### src/rtl/intr_ctrl_if.sv
// Bundle of the interrupt lines, mask port and control-unit handshake for intr_ctrl.
// The master side is the control unit and interrupt sources; the slave side is the controller.
interface intr_ctrl_if #(
  parameter int NSRC = 8,
  parameter int AW   = 10
);
  logic [NSRC-1:0] irq;
  logic            mask_we;
  logic [NSRC-1:0] mask_wdata;
  logic            instr_boundary;
  logic            reti;
  logic            take;
  logic [AW-1:0]   vector;
  logic            in_service;
  logic [2:0]      active_id;
  logic [NSRC-1:0] pending;
  logic [NSRC-1:0] mask;

  modport master (
    output irq, mask_we, mask_wdata, instr_boundary, reti,
    input  take, vector, in_service, active_id, pending, mask
  );

  modport slave (
    input  irq, mask_we, mask_wdata, instr_boundary, reti,
    output take, vector, in_service, active_id, pending, mask
  );
endinterface

### src/rtl/intr_ctrl.sv
// Vectored, non-nesting interrupt controller: edge-detected pending latches, software mask,
// fixed priority (index 0 highest) and a redirect request issued only at instruction boundaries.
module intr_ctrl #(
  parameter int            NSRC       = 8,
  parameter int            AW         = 10,
  parameter logic [AW-1:0] VEC_BASE   = 10'h3C0,
  parameter int            VEC_STRIDE = 4
) (
  input  logic      clk,
  input  logic      reset,
  intr_ctrl_if.slave bus
);

  typedef enum logic [1:0] {
    IDLE    = 2'd0,
    ARMED   = 2'd1,
    SERVICE = 2'd2
  } state_t;

  state_t          state_r;
  logic [NSRC-1:0] irq_prev_r;
  logic [NSRC-1:0] pending_r;
  logic [NSRC-1:0] mask_r;
  logic            in_service_r;
  logic [2:0]      active_id_r;

  logic [NSRC-1:0] edge_s;
  logic [NSRC-1:0] req_s;
  logic            req_any_s;
  logic [2:0]      sel_s;
  logic            take_s;
  logic [NSRC-1:0] clr_s;
  logic [NSRC-1:0] pending_nxt_s;
  logic [AW-1:0]   vector_s;

  // Lowest set index wins; scanning from the top lets lower indices overwrite.
  function automatic logic [2:0] prio_sel(input logic [NSRC-1:0] r);
    logic [2:0] s;
    s = 3'd0;
    for (int i = NSRC - 1; i >= 0; i--) begin
      if (r[i]) begin
        s = 3'(i);
      end else begin
        s = s;
      end
    end
    return s;
  endfunction

  // Vector table address, wrapping naturally at AW bits.
  function automatic logic [AW-1:0] vec_addr(input logic [2:0] s);
    return VEC_BASE + (AW'(s) * AW'(VEC_STRIDE));
  endfunction

  // Edge detection, eligibility, priority selection and the redirect decision.
  always_comb begin
    edge_s    = bus.irq & ~irq_prev_r;
    req_s     = pending_r & mask_r;
    req_any_s = |req_s;
    sel_s     = prio_sel(req_s);
    vector_s  = vec_addr(sel_s);
    if ((state_r == ARMED) && req_any_s && bus.instr_boundary) begin
      take_s = 1'b1;
    end else begin
      take_s = 1'b0;
    end
    if (take_s) begin
      clr_s = NSRC'(1'b1) << sel_s;
    end else begin
      clr_s = {NSRC{1'b0}};
    end
    // A fresh edge on the source being taken re-pends it.
    pending_nxt_s = (pending_r & ~clr_s) | edge_s;
  end

  // Edge-detect history, pending latches and mask register.
  always_ff @(posedge clk) begin
    if (reset) begin
      irq_prev_r <= bus.irq;
      pending_r  <= {NSRC{1'b0}};
      mask_r     <= {NSRC{1'b0}};
    end else begin
      irq_prev_r <= bus.irq;
      pending_r  <= pending_nxt_s;
      if (bus.mask_we) begin
        mask_r <= bus.mask_wdata;
      end else begin
        mask_r <= mask_r;
      end
    end
  end

  // Sequencing FSM with registered in-service flag and active source id.
  always_ff @(posedge clk) begin
    if (reset) begin
      state_r      <= IDLE;
      in_service_r <= 1'b0;
      active_id_r  <= 3'd0;
    end else begin
      case (state_r)
        IDLE: begin
          if (req_any_s) begin
            state_r <= ARMED;
          end else begin
            state_r <= IDLE;
          end
        end
        ARMED: begin
          if (!req_any_s) begin
            state_r <= IDLE;
          end else if (bus.instr_boundary) begin
            state_r      <= SERVICE;
            in_service_r <= 1'b1;
            active_id_r  <= sel_s;
          end else begin
            state_r <= ARMED;
          end
        end
        SERVICE: begin
          if (bus.reti) begin
            state_r      <= IDLE;
            in_service_r <= 1'b0;
          end else begin
            state_r <= SERVICE;
          end
        end
        default: begin
          state_r      <= IDLE;
          in_service_r <= 1'b0;
          active_id_r  <= 3'd0;
        end
      endcase
    end
  end

  assign bus.take       = take_s;
  assign bus.vector     = vector_s;
  assign bus.in_service = in_service_r;
  assign bus.active_id  = active_id_r;
  assign bus.pending    = pending_r;
  assign bus.mask       = mask_r;

endmodule

### src/flat_wrapper.sv
// flat-port wrapper written by rule: the top's interface ports become plain ports
module intr_ctrl_flat 
#(
  parameter int            NSRC       = 8,
  parameter int            AW         = 10,
  parameter logic [AW-1:0] VEC_BASE   = 10'h3C0,
  parameter int            VEC_STRIDE = 4
)
  (clk, reset, bus_irq, bus_mask_we, bus_mask_wdata, bus_instr_boundary, bus_reti, bus_take, bus_vector, bus_in_service, bus_active_id, bus_pending, bus_mask);
  intr_ctrl_if #(.NSRC(NSRC), .AW(AW)) bus_i ();
  input  logic clk;
  input  logic reset;
  input wire logic [$bits(bus_i.irq)-1:0] bus_irq;
  input wire logic [$bits(bus_i.mask_we)-1:0] bus_mask_we;
  input wire logic [$bits(bus_i.mask_wdata)-1:0] bus_mask_wdata;
  input wire logic [$bits(bus_i.instr_boundary)-1:0] bus_instr_boundary;
  input wire logic [$bits(bus_i.reti)-1:0] bus_reti;
  output wire logic [$bits(bus_i.take)-1:0] bus_take;
  output wire logic [$bits(bus_i.vector)-1:0] bus_vector;
  output wire logic [$bits(bus_i.in_service)-1:0] bus_in_service;
  output wire logic [$bits(bus_i.active_id)-1:0] bus_active_id;
  output wire logic [$bits(bus_i.pending)-1:0] bus_pending;
  output wire logic [$bits(bus_i.mask)-1:0] bus_mask;
  assign bus_i.irq = bus_irq;
  assign bus_i.mask_we = bus_mask_we;
  assign bus_i.mask_wdata = bus_mask_wdata;
  assign bus_i.instr_boundary = bus_instr_boundary;
  assign bus_i.reti = bus_reti;
  assign bus_take = bus_i.take;
  assign bus_vector = bus_i.vector;
  assign bus_in_service = bus_i.in_service;
  assign bus_active_id = bus_i.active_id;
  assign bus_pending = bus_i.pending;
  assign bus_mask = bus_i.mask;
  intr_ctrl #(.NSRC(NSRC), .AW(AW), .VEC_BASE(VEC_BASE), .VEC_STRIDE(VEC_STRIDE)) u_core (.clk(clk), .reset(reset), .bus(bus_i));
endmodule
### config.mk
export PLATFORM = asap7
export DESIGN_NAME = intr_ctrl_flat
export DESIGN_NICKNAME = d
export VERILOG_FILES = /design/src/rtl/intr_ctrl_if.sv /design/src/rtl/intr_ctrl.sv /design/src/flat_wrapper.sv
export SDC_FILE = /design/constraint.sdc
export NUM_CORES = 1
export LEC_CHECK = 0
export BUFFER_PORTS_ARGS = -buffer_cell BUFx4_ASAP7_75t_R
export CORE_MARGIN = 2
export CORE_UTILIZATION = 44
export CORNER = TC
export CTS_BUF_LIST = BUFx8_ASAP7_75t_R BUFx16f_ASAP7_75t_R
export DETAILED_ROUTE_END_ITERATION = 8
export HOLD_SLACK_MARGIN = 6.0
export PLACE_DENSITY = 0.75
export SKIP_CTS_REPAIR_TIMING = 1
export SLEW_MARGIN = 20
export SYNTH_ARGS = -nofsm -noshare
export SYNTH_HDL_FRONTEND = slang
export SYNTH_SLANG_ARGS = --single-unit
### constraint.sdc
# times in ps, capacitances in fF
create_clock -name clk -period 490 [get_ports clk]
set_clock_uncertainty 5 [all_clocks]
set_input_delay 122.5 -clock clk [delete_from_list [all_inputs] [get_ports clk]]
set_output_delay 122.5 -clock clk [all_outputs]
set_load 5 [all_outputs]
### asap7_excerpts/config.mk
# Some lines of asap7/config.mk
# A value set with ?= is a default, which the design's own settings replace.
export DONT_USE_CELLS          = *x1p*_ASAP7* *xp*_ASAP7*
export DONT_USE_CELLS          += SDF* ICG*
export MIN_ROUTING_LAYER       ?= M2
export MIN_CLK_ROUTING_LAYER   ?= M4
export MAX_ROUTING_LAYER       ?= M7
### asap7_excerpts/tech.lef
# Some lines of asap7/lef/asap7_tech_1x_201209.lef
LAYER M2
  TYPE ROUTING ;
  DIRECTION HORIZONTAL ;
  WIDTH 0.018 ;
  PITCH 0.045 0.036 ;
END M2
LAYER M3
  TYPE ROUTING ;
  DIRECTION VERTICAL ;
  PITCH 0.036 ;
  WIDTH 0.018 ;
END M3
LAYER M4
  TYPE ROUTING ;
  DIRECTION HORIZONTAL ;
  PITCH 0.048 ;
  WIDTH 0.024 ;
END M4
LAYER M5
  TYPE ROUTING ;
  DIRECTION VERTICAL ;
  PITCH 0.048 ;
  WIDTH 0.024 ;
END M5
LAYER M6
  TYPE ROUTING ;
  DIRECTION HORIZONTAL ;
  PITCH 0.064 ;
  WIDTH 0.032 ;
END M6
LAYER M7
  TYPE ROUTING ;
  DIRECTION VERTICAL ;
  PITCH 0.064 ;
  WIDTH 0.032 ;
  TYPE ROUTING ;
  DIRECTION VERTICAL ;
END M7
# Some lines of asap7/lef/asap7sc7p5t_28_R_1x_220121a.lef
SITE asap7sc7p5t
  CLASS CORE ;
  SIZE 0.054 BY 0.270 ;
END asap7sc7p5t
### asap7_excerpts/setRC.tcl
# Some lines of asap7/setRC.tcl
# Resistance in kohm and capacitance in fF, per um of wire. Final timing uses extracted values instead.
set_layer_rc -layer M2 -resistance 4.62311E-02 -capacitance 1.84542E-01
set_layer_rc -layer M3 -resistance 3.63251E-02 -capacitance 1.53955E-01
set_layer_rc -layer M4 -resistance 2.03083E-02 -capacitance 1.89434E-01
set_layer_rc -layer M5 -resistance 1.93005E-02 -capacitance 1.71593E-01
set_layer_rc -layer M6 -resistance 1.18619E-02 -capacitance 1.76146E-01
set_layer_rc -layer M7 -resistance 1.25311E-02 -capacitance 1.47030E-01
set_wire_rc -signal -resistance 3.23151E-02 -capacitance 1.73323E-01
set_wire_rc -clock -resistance 5.13971E-02 -capacitance 1.44549E-01
### asap7_excerpts/cells.lib
/* An excerpt, not the whole library; the values are those that the flow read. Cells: for some kinds
   of gate, the type with the most instances after synthesis of run 1. Some cells of the worst setup
   path after synthesis of run 1 are included. Delay tables are given for some arcs of that path,
   cut to the rows and columns near its slews and loads. Further tables are examples, with their
   first few index points only. Units and nominal conditions, the same in each file, are given once.
   Other cells, attributes and tables are omitted. */
/* asap7/lib/NLDM/asap7sc7p5t_INVBUF_RVT_TT_nldm_220122.lib.gz */
library (asap7sc7p5t_INVBUF_RVT_TT_nldm_211120) {
  delay_model : table_lookup;
  capacitive_load_unit (1,ff);
  leakage_power_unit : "1pW";
  time_unit : "1ps";
  voltage_unit : "1V";
  input_threshold_pct_fall : 50;
  input_threshold_pct_rise : 50;
  nom_temperature : 25;
  nom_voltage : 0.7;
  output_threshold_pct_fall : 50;
  output_threshold_pct_rise : 50;
  slew_lower_threshold_pct_fall : 10;
  slew_lower_threshold_pct_rise : 10;
  slew_upper_threshold_pct_fall : 90;
  slew_upper_threshold_pct_rise : 90;
  operating_conditions (PVT_0P7V_25C) {
    process : 1;
    temperature : 25;
    voltage : 0.7;
  }
  power_lut_template (power_template_7x7_x1) {
    variable_1 : input_transition_time;
    variable_2 : total_output_net_capacitance;
  }
  cell (INVx1_ASAP7_75t_R) {
    area : 0.04374;
    leakage_power () {
      value : 51.1588;
    }
    pin (Y) {
      direction : output;
      function : "!A";
      internal_power () {
        related_pin : "A";
        rise_power (power_template_7x7_x1) {
          index_1 ("5, 10");
          index_2 ("0.72, 1.44");
          values ( \
            "0.121576, 0.124757", \
            "0.116237, 0.119238" \
          );
        }
      }
    }
    pin (A) {
      direction : input;
      capacitance : 0.619928;
      rise_capacitance : 0.619928;
      fall_capacitance : 0.619647;
    }
  }
}
/* asap7/lib/NLDM/asap7sc7p5t_SEQ_RVT_TT_nldm_220123.lib */
library (asap7sc7p5t_SEQ_RVT_TT_nldm_220123) {
  power_lut_template (passive_power_template_7x1) {
    variable_1 : input_transition_time;
  }
  cell (DFFHQNx1_ASAP7_75t_R) {
    area : 0.2916;
    leakage_power () {
      value : 229.737;
    }
    pin (QN) {
      direction : output;
      function : "IQN";
    }
    pin (CLK) {
      direction : input;
      capacitance : 0.474736;
      rise_capacitance : 0.474467;
      fall_capacitance : 0.474736;
      internal_power () {
        when : "(!D * !QN)";
        fall_power (passive_power_template_7x1) {
          index_1 ("5, 10, 20");
          values ( \
            "0.573837, 0.570405, 0.564506" \
          );
        }
      }
    }
    pin (D) {
      direction : input;
      capacitance : 0.558822;
      rise_capacitance : 0.558822;
      fall_capacitance : 0.555706;
    }
    ff (IQN,IQNN) {
      clocked_on : "CLK";
      next_state : "!D";
    }
  }
}
/* asap7/lib/NLDM/asap7sc7p5t_SIMPLE_RVT_TT_nldm_211120.lib.gz */
library (asap7sc7p5t_SIMPLE_RVT_TT_nldm_211120) {
  lu_table_template (delay_template_7x7_x1) {
    variable_1 : input_net_transition;
    variable_2 : total_output_net_capacitance;
  }
  cell (AND2x4_ASAP7_75t_R) {
    area : 0.1458;
    pin (Y) {
      direction : output;
      function : "(A * B)";
      timing () {
        related_pin : "A";
        timing_sense : positive_unate;
        timing_type : combinational;
        cell_rise (delay_template_7x7_x1) {
          index_1 ("20, 40, 80, 160");
          index_2 ("5.76, 11.52");
          values ( \
            "26.1256, 32.4097", \
            "29.9718, 36.3177", \
            "35.4162, 41.8738", \
            "42.5711, 49.1244" \
          );
        }
      }
    }
    pin (A) {
      direction : input;
      capacitance : 1.02282;
      rise_capacitance : 1.02282;
      fall_capacitance : 1.00014;
    }
    pin (B) {
      direction : input;
      capacitance : 0.986417;
      rise_capacitance : 0.98545;
      fall_capacitance : 0.986417;
    }
  }
  cell (AND3x1_ASAP7_75t_R) {
    area : 0.08748;
    pin (Y) {
      direction : output;
      function : "(A * B * C)";
      timing () {
        related_pin : "C";
        timing_sense : positive_unate;
        timing_type : combinational;
        cell_rise (delay_template_7x7_x1) {
          index_1 ("5, 10");
          index_2 ("1.44, 2.88, 5.76");
          values ( \
            "27.0503, 33.5195, 45.324", \
            "28.0267, 34.4878, 46.3021" \
          );
        }
      }
    }
    pin (A) {
      direction : input;
      capacitance : 0.589755;
      rise_capacitance : 0.589102;
      fall_capacitance : 0.589755;
    }
    pin (B) {
      direction : input;
      capacitance : 0.553015;
      rise_capacitance : 0.553015;
      fall_capacitance : 0.541101;
    }
    pin (C) {
      direction : input;
      capacitance : 0.55229;
      rise_capacitance : 0.55229;
      fall_capacitance : 0.539277;
    }
  }
  cell (NAND2x1_ASAP7_75t_R) {
    area : 0.08748;
    leakage_power () {
      value : 91.2355;
    }
    pin (Y) {
      direction : output;
      function : "(!A) + (!B)";
    }
    pin (A) {
      direction : input;
      capacitance : 0.990183;
      rise_capacitance : 0.990183;
      fall_capacitance : 0.953971;
    }
    pin (B) {
      direction : input;
      capacitance : 0.990331;
      rise_capacitance : 0.988843;
      fall_capacitance : 0.990331;
    }
  }
}
# Cells and area after synthesis of run 1, for the excerpt's cell types
synth_cell_usage:
  columns: ["cell", "count", "total_area_um2"]
  rows:
  - ["INVx1", 34, 1.487]
  - ["DFFHQNx1", 30, 8.748]
  - ["NAND2x1", 17, 1.487]
  - ["AND3x1", 2, 0.175]
  - ["AND2x4", 1, 0.146]
  - ["types not in the excerpt (22)", 77, 7.844]
  - ["all cells", 161, 19.887]

# Worst setup path after synthesis of run 1, arc by arc
# No wires, ideal clock.
synth_path_start:
  kind: "input -> output"
  port_arrival_ps: 122.5
synth_path_arcs:
  columns: ["cell", "arc", "edges", "input_transition_ps", "fanout", "output_load_fF", "cell_delay_ps"]
  rows:
  - ["AND3x1", "C to Y", "rise to rise", 0.0, 6, 4.27, 38.3]
  - ["AND2x4", "A to Y", "rise to rise", 43.0, 5, 7.06, 31.8]
synth_path_end:
  arrival_time_ps: 192.6
  required_time_ps: 362.5
  slack_ps: 169.9

==> impl_results.md, run 1 <==
* Status: finished clean
* Worst Path Arrival at 258 ps
* Cells along the critical path: NOR2x2 -> OA33x2 -> OA21x2 -> INVx4 -> BUFx4
* Sequential area share after synthesis at 44.0%
* Worst-path clk slew at 13 ps
* Slew Viols, Final at 0
* MaxCap Viol Count at 0
* Filler cells at 250
* Area Overhead vs Synth at 31.2%
* Avg WL per Cell at 1.72 um
* Synth Register Bits at 30
* I/O pins at 52
* Crit Path Category: register to primary output
* Gr usage total at 4.78%
* DRT Pass-1 Iters at 2
* Post-route clock period utilization at 78.7%
* CTS sink count at 30
* Area of the multi-input gates at 8.60 um^2
* Synth top area share at 44.0%
* Worst EP required at 363 ps
* Most common cell after layout, fill and taps aside: BUFx4
* GRT Residual Overflow at 0
* Unrepaired setup endpoints after global routing: false
* Most frequent cells in the layout: BUFx4 (44), INVx1 (36), DFFHQNx1 (30)
* Placed wire-length estimate at 369 um
* CTS buffer count at 5
* Sw Share at 27.6%
* Placer Congestion at 0.514
* Combinational Power Share at 21.1%
* Final Critical Period at 386 ps
* CP top delay family: flip-flops
* Vias per Instance at 5.65
* Via count at 1429
* Seq pwr share at 45.8%
* HP Class: register to register
* FF+latch area at 8.75 um^2
* Yosys warns at 1
* Lkg Pwr at 23.2 nW
* Largest net degree at the start of global routing at 17
* CP Capture Type: primary output
* Wire length of the first global-routing pass at 687 um
* Setup_tns at 0 ps
* Depth of the CTS H-tree at 2
* Starting Density at 46.2%
* Worst vdd ir at 1400 uV
* Clock Power Share at 33.2%
* Post-route insts no fill at 253
* Net Switching at 0.0000491 W
* Die H at 10.7 um
* Internal Power at 0.000129 W
* # diodes at 0
* Hold Path Origin: u_core.irq_prev_r[1]
* Nets at 226
* Max clock buf depth at 2
* Post-synth cell types at 27
* CP max FO at 5
* CTS tree: done
* # placed instances at 246
* Antenna Nets Post-Route at 0
* Slowest CP cell: DFFHQNx1
* Clock root cell: BUFx8
* Overall routed net length at 435 um
* Buf+Inv Stages, Crit Path at 2
* Final Hold Fails at 0
* PwrDens at 6830 nW/um^2
* Cells after Synth at 161
* Mean Syn Cell Area at 0.124 um^2
* CP startpoint kind: register
* Die area at 115 um^2
* # port buffers at 44
* Worst skew pair latency at 46 ps
* Number of global-route vias before repair at 1412
* Post-synthesis cell area at 19.9 um^2
* Crit-path max cell delay at 73 ps
* Critical R2R Launch: u_core.bus.pending[0]
* Number of remaining DRC errors at 0
* Placeable core region at 43.0 um^2
* Worst-margin pin slew at 85.7 ps
* CP startpoint: u_core.bus.pending[0]
* Die Wd at 10.7 um
* Ratio of cells with drive above 1 in the final layout at 34.1%
* FF-to-FF setup slack at 241 ps
* Yosys top cell by area: DFFHQNx1
* # setup viols final at 0
* Slew HR at 73.2%
* Max Freq at 2590 MHz
* Number of DRC markers in iteration 0 at 11
* Main area contributors after synthesis: DFFHQNx1 (44%), INVx1 (7.5%), NAND2x1 (7.5%), OA211x2 (5.9%), AO21x1 (5.7%)
* Cell Rows at 24
registers in the layout, indices dropped and copies added (netlist names):
name                   cells
u_core.irq_prev_r          8
u_core.bus.active_id       3
u_core.bus.pending         8
u_core.bus.mask            8
u_core.bus.in_service      1
u_core.state_r             2
synthesized netlist by cell type (all sizes together):
cell type   n
INV        35
DFFHQN     30
NAND2      17
AO21       13
BUF        12
OA211      10
NOR2        8
AOI21       7
AO32        4
OAI22       4
AND2        3
AND3        2
AND4        2
OA22        2
OR2         2
OR4         2
AO22        1
AOI211      1
AOI22       1
OA21        1
OA33        1
OR5         1
TIEHI       1
TIELO       1
layout make-up:
class | instances | share of cell area (%)
clock buffers | 5 | 3.35
clock inverters | 2 | 0.335
inverters | 35 | 6.04
multi-input cells | 82 | 33.0
flip-flops and latches | 30 | 33.5
well taps | 48 | 5.37
tie cells | 7 | 1.17
repair buffers | 44 | 17.2
final timing paths:
kind	cells past startpoint	endpoint
worst max-delay path	5	bus_vector[2]
worst min-delay path	2	u_core.bus.pending[1]
worst max register to register	6	u_core.bus.pending[6]
worst min register to register	2	u_core.bus.pending[1]
metal layers:
metal | part of all wire [%] | vias up | GRT usage [%] | wire length (um)
M1 | - | 601 | - | -
M2 | 34 | 707 | 8.38 | 148
M3 | 44 | 94 | 8.98 | 190
M4 | 15 | 27 | 3.90 | 66
M5 | 6.9 | 0 | 2.40 | 30
M6 | 0 | 0 | 0 | 0
M7 | 0 | - | 0 | 0
power by group through the flow:
stage                     Combinational, W  Sequential (W)  Clock (W)
after floorplan                  0.0000260       0.0000828          0
after global placement           0.0000373       0.0000832          0
after detailed placement         0.0000377       0.0000834          0
after CTS                        0.0000378       0.0000815  0.0000595
after global routing             0.0000393       0.0000818  0.0000618
final                            0.0000375       0.0000815  0.0000591
tightest hold or removal path, stage by stage (launching register included):
cell      delay (ps)
DFFHQNx1          47
NAND2x1           14
AOI21x1           10
stage by stage:
stage          setup slack [ps]  hold slack [ps]  util, %  power [W]  area (um^2)
2_1_floorplan               170             51.2        -   0.000109         20.1
3_3_place_gp                119             52.2     58.4   0.000121         25.1
3_5_place_dp                117             54.2     58.4   0.000121         25.1
4_1_cts                     104             54.4     60.6   0.000179         26.1
5_1_grt                    98.1             55.7     60.6   0.000183         26.1
6_report                    104             52.9     60.6   0.000178         26.1
kinds of logic (layout without fill, tap and decap cells):
kind of cell    Yosys count  in the layout  share of synthesized area (%)
buf+inv                  47             86                           12.3
compound gates           45             45                           26.0
simple gates             37             37                           17.3
flops                    30             30                           44.0
other cells               2              7                          0.440
No activity file was read; power rests on OpenSTA's default activity.
==> run 2, diff against run 1 <==
clock period = 360 ps   (was 490 ps; I/O delays follow)
==> run 2 against run 1 <==
Total power grew 36%. Routed wire length down 1.1%. Non-clock buffer count did not move. Final cell count is the same. Via count increased by 1.6%. First-iteration DRC count unchanged. Core utilization unchanged. Register-to-register slack lost 130 ps. Hold slack got worse by 3.7 ps. Flip-flop and latch count unchanged. Count of clock-buffer cells in the layout unchanged. Largest cell class unchanged.
==> impl_results.md, run 2 (same netlist as run 1, synthesis figures left out) <==
* Worst Path Arrival at 256 ps
* Ratio of cells with drive above 1 in the final layout at 34.1%
* Depth of the CTS H-tree at 2
* Placer Congestion at 0.519
* Wire length of the first global-routing pass at 672 um
* Number of remaining DRC errors at 0
* Most common cell after layout, fill and taps aside: BUFx4
* Number of global-route vias before repair at 1450
* Placeable core region at 43.0 um^2
* CTS buffer count at 5
* Starting Density at 46.2%
* # port buffers at 44
* Clock Power Share at 33.1%
* CTS tree: done
* Slew Viols, Final at 0
* HP Class: input pin to register
* Worst skew pair latency at 46 ps
* Worst-margin pin slew at 85.8 ps
* Nets at 226
* DRT Pass-1 Iters at 2
* Number of DRC markers in iteration 0 at 11
* M4 WL at 64 um
* FF-to-FF path depth at 6
* CP endpoint: bus_vector[2]
* Cell Rows at 24
* # placed instances at 246
* I/O pins at 52
* FF+latch area at 8.75 um^2
* Setup_tns at 0 ps
* Avg WL per Cell at 1.70 um
* CTS sink count at 30
* GRT Residual Overflow at 0
* Crit Path Category: register to primary output
* PwrDens at 9270 nW/um^2
* FF-to-FF setup slack at 112 ps
* Worst EP required at 265 ps
* Combinational Power Share at 21.1%
* Internal Power at 0.000175 W
* Vias per Instance at 5.74
* CP max FO at 5
* Final Hold Fails at 0
* Seq pwr share at 45.9%
* # diodes at 0
* Final WS setup at 9.03 ps
* Die H at 10.7 um
* Sw Share at 27.4%
* WHS at 49.2 ps
* Final Critical Period at 351 ps
* Clock root cell: BUFx8
* Via count at 1452
* Overall routed net length at 430 um
* Worst-path clk slew at 13 ps
* Pre-CTS setup slack at 52.6 ps
* Die area at 115 um^2
* Most frequent cells in the layout: BUFx4 (44), INVx1 (36), DFFHQNx1 (30)
* # setup viols final at 0
* CP startpoint: u_core.bus.pending[0]
* Filler cells at 236
* Lkg Pwr at 23.2 nW
* Antenna Nets Post-Route at 0
* Worst vdd ir at 1770 uV
* CP Capture Type: primary output
* Critical R2R Launch: u_core.bus.pending[0]
* Largest net degree at the start of global routing at 17
* FF-to-FF End: u_core.bus.pending[6]
* Post-route clock period utilization at 97.5%
* Area of the multi-input gates at 8.60 um^2
* Placed wire-length estimate at 371 um
* Die Wd at 10.7 um
* Max clock buf depth at 2
* Status: finished clean
* MaxCap Viol Count at 0
* M3 routed WL at 184 um
* Gr usage total at 4.77%
* Post-route insts no fill at 253
* Final Util at 60.6%
* Unrepaired setup endpoints after global routing: false
* Wl on M2 at 144 um
* CP startpoint kind: register
* Slew HR at 73.2%
* Net Switching at 0.0000663 W
* Max Freq at 2850 MHz
* Area Overhead vs Synth at 31.2%
-- run 2: cell counts in the layout (fill, tap and decap cells not counted) --
No cell type changed its count.
-- run 2: how the worst min path moves through the flow --
stage	slack, ps	start	end	cells past startpoint
5_1_grt	48	bus_irq[2]	u_core.irq_prev_r[2]	1
2_1_floorplan	51	u_core.irq_prev_r[6]	u_core.bus.pending[6]	1
4_1_cts	49	bus_irq[6]	u_core.irq_prev_r[6]	1
6_report	49	bus_irq[6]	u_core.irq_prev_r[6]	1
3_3_place_gp	52	u_core.irq_prev_r[6]	u_core.bus.pending[6]	1
3_5_place_dp	54	u_core.irq_prev_r[1]	u_core.bus.pending[1]	2
-- run 2: layer usage --
| layer | global-route usage (%) | share of wire, % |
|---|---|---|
| M2 | 8.10 | 33 |
| M3 | 8.87 | 43 |
| M4 | 3.37 | 15 |
| M5 | 3.39 | 8.6 |
| M6 | 0 | 0 |
| M7 | 0 | 0 |
-- run 2: through the flow --
step                total power [W]  instance area, um^2
detailed placement         0.000165                 25.1
global placement           0.000164                 25.1
floorplan                  0.000148                 20.1
global route               0.000249                 26.1
CTS                        0.000244                 26.1
finish                     0.000242                 26.1
-- run 2: power groups by stage --
stage / Clock (W) / Sequential, W / Combinational (W)
2_1_floorplan: 0 / 0.000113 / 0.0000354
3_3_place_gp: 0 / 0.000113 / 0.0000508
3_5_place_dp: 0 / 0.000113 / 0.0000513
4_1_cts: 0.0000813 / 0.000111 / 0.0000515
5_1_grt: 0.0000844 / 0.000111 / 0.0000534
6_report: 0.0000800 / 0.000111 / 0.0000509
-- run 2: worst max-delay path, stage by stage (launching register included) --
cell      delay (ps)
DFFHQNx1          73
NOR2x2            24
OA33x2            43
OA21x2            26
INVx4             12
BUFx4             30
-- run 2: layout make-up --
| cell class | instances | share of cell area, % |
|---|---|---|
| tie cells | 7 | 1.17 |
| well taps | 48 | 5.37 |
| flip-flops and latches | 30 | 33.5 |
| multi-input cells | 82 | 33.0 |
| inverters | 35 | 6.04 |
| clock buffers | 5 | 3.35 |
| repair buffers | 44 | 17.2 |
| clock inverters | 2 | 0.335 |
==> run 3, diff against run 2 <==
CORE_MARGIN = not set   (was 2)
==> run 3 against run 2 <==
Total power fell by 0.23%. Critical path depth did not move. Non-clock buffer count did not move. Highest routed layer unchanged. Critical path type unchanged. Largest cell class unchanged. Die area fell by 34%. Cell area did not move. Global-route usage rose by 1.6 points.
==> impl_results.md, run 3 (same netlist as run 1, synthesis figures left out) <==
* M4 WL at 47 um
* Slowest CP cell: DFFHQNx1
* Crit-path max cell delay at 73 ps
* Internal Power at 0.000175 W
* PwrDens at 9250 nW/um^2
* Area of the multi-input gates at 8.60 um^2
* Die H at 8.72 um
* Placeable core region at 43.4 um^2
* GRT Residual Overflow at 0
* Via count at 1441
* Final Hold Fails at 0
* Worst-path clk slew at 13 ps
* Number of global-route vias before repair at 1450
* Unrepaired setup endpoints after global routing: false
* Seq pwr share at 46.0%
* Die Wd at 8.72 um
* Number of DRC markers in iteration 0 at 4
* CP Capture Type: primary output
* M3 routed WL at 170 um
* MaxCap Viol Count at 0
* Max clock buf depth at 2
* CTS buffer count at 5
* Setup_tns at 0 ps
* Nets at 226
* Vias per Instance at 5.70
* Area Overhead vs Synth at 31.2%
* Die area at 76.1 um^2
* Final Critical Period at 351 ps
* Most frequent cells in the layout: BUFx4 (44), INVx1 (36), DFFHQNx1 (30)
* Worst EP required at 265 ps
* Clock root cell: BUFx8
* CP max FO at 5
* Ratio of cells with drive above 1 in the final layout at 34.1%
* Most common cell after layout, fill and taps aside: BUFx4
* Overall routed net length at 374 um
* Wire length of the first global-routing pass at 618 um
* Filler cells at 223
* Avg WL per Cell at 1.48 um
* CTS sink count at 30
* # diodes at 0
* Combinational Power Share at 21.1%
* Post-route clock period utilization at 97.5%
* Worst Path Arrival at 256 ps
* FF+latch area at 8.75 um^2
* Max Freq at 2850 MHz
* Slew HR at 74.6%
* Gr usage total at 6.38%
* Worst vdd ir at 2310 uV
* Wl on M2 at 130 um
* # setup viols final at 0
* Largest net degree at the start of global routing at 17
* Starting Density at 45.8%
* Cell Rows at 24
* Depth of the CTS H-tree at 2
* Final Util at 60.1%
* # port buffers at 44
* Worst-margin pin slew at 81.2 ps
* Placed wire-length estimate at 316 um
* Crit Path Category: register to primary output
* Placer Congestion at 0.502
* Lkg Pwr at 23.2 nW
* CTS tree: done
* Clock Power Share at 32.9%
* DRT Pass-1 Iters at 3
* Sw Share at 27.3%
* Number of remaining DRC errors at 0
* Worst skew pair latency at 46 ps
* Slew Viols, Final at 0
* Antenna Nets Post-Route at 0
* I/O pins at 52
* CP startpoint kind: register
* Status: finished clean
* HP Class: input pin to register
* Cells along the critical path: NOR2x2 -> OA33x2 -> OA21x2 -> INVx4 -> BUFx4
* Net Switching at 0.0000658 W
-- run 3: cell counts in the layout (fill, tap and decap cells not counted) --
No cell type changed its count.
-- run 3: per-stage QoR --
step	std cells	total power (W)	hold WS, ps	instance area (um^2)	setup slack [ps]
final	253	0.000241	49.7	26.1	8.93
after global routing	253	0.000248	48.1	26.1	3.37
after CTS	253	0.000243	49.0	26.1	9.01
after detailed placement	246	0.000164	52.6	25.1	52.8
after global placement	246	0.000164	52.2	25.1	54.2
after floorplan	166	0.000148	51.2	20.1	93.0
-- run 3: layout make-up --
class / count / share of cell area [%]
Multi-Input combinational cell: 82 / 33.0
Sequential cell: 30 / 33.5
Timing Repair Buffer: 44 / 17.2
Clock inverter: 2 / 0.335
Tie cell: 7 / 1.17
Tap cell: 48 / 5.37
Clock buffer: 5 / 3.35
Inverter: 35 / 6.04
-- run 3: metal layers --
layer,vias up,track usage [%],share of wire (%)
M4,28,4.34,13
M2,723,11.5,35
M7,-,0,0
M6,0,0,0
M3,89,12.2,45
M1,601,-,-
M5,0,3.37,7.2
-- run 3: worst max-delay path: cells and delay by family, from the launching register on --
family	cells	cell delay [ps]
AOI/OAI and AO/OA	2	69
buffers and inverters	2	43
DFF	1	73
and+or+nand+nor	1	24
-- run 3: worst paths after layout --
path,start,endpoint,slack [ps],cells after the start
max,u_core.bus.pending[0],bus_vector[2],9,5
min,bus_irq[0],u_core.irq_prev_r[0],50,1
max reg2reg,u_core.bus.pending[0],u_core.bus.pending[6],112,6
min reg2reg,u_core.irq_prev_r[1],u_core.bus.pending[1],51,2
-- run 3: power by group through the flow --
stage | clock network, W | logic, W | registers [W]
2_1_floorplan | 0 | 0.0000354 | 0.000113
4_1_cts | 0.0000810 | 0.0000511 | 0.000111
5_1_grt | 0.0000840 | 0.0000528 | 0.000111
3_5_place_dp | 0 | 0.0000509 | 0.000113
3_3_place_gp | 0 | 0.0000505 | 0.000113
6_report | 0.0000794 | 0.0000508 | 0.000111
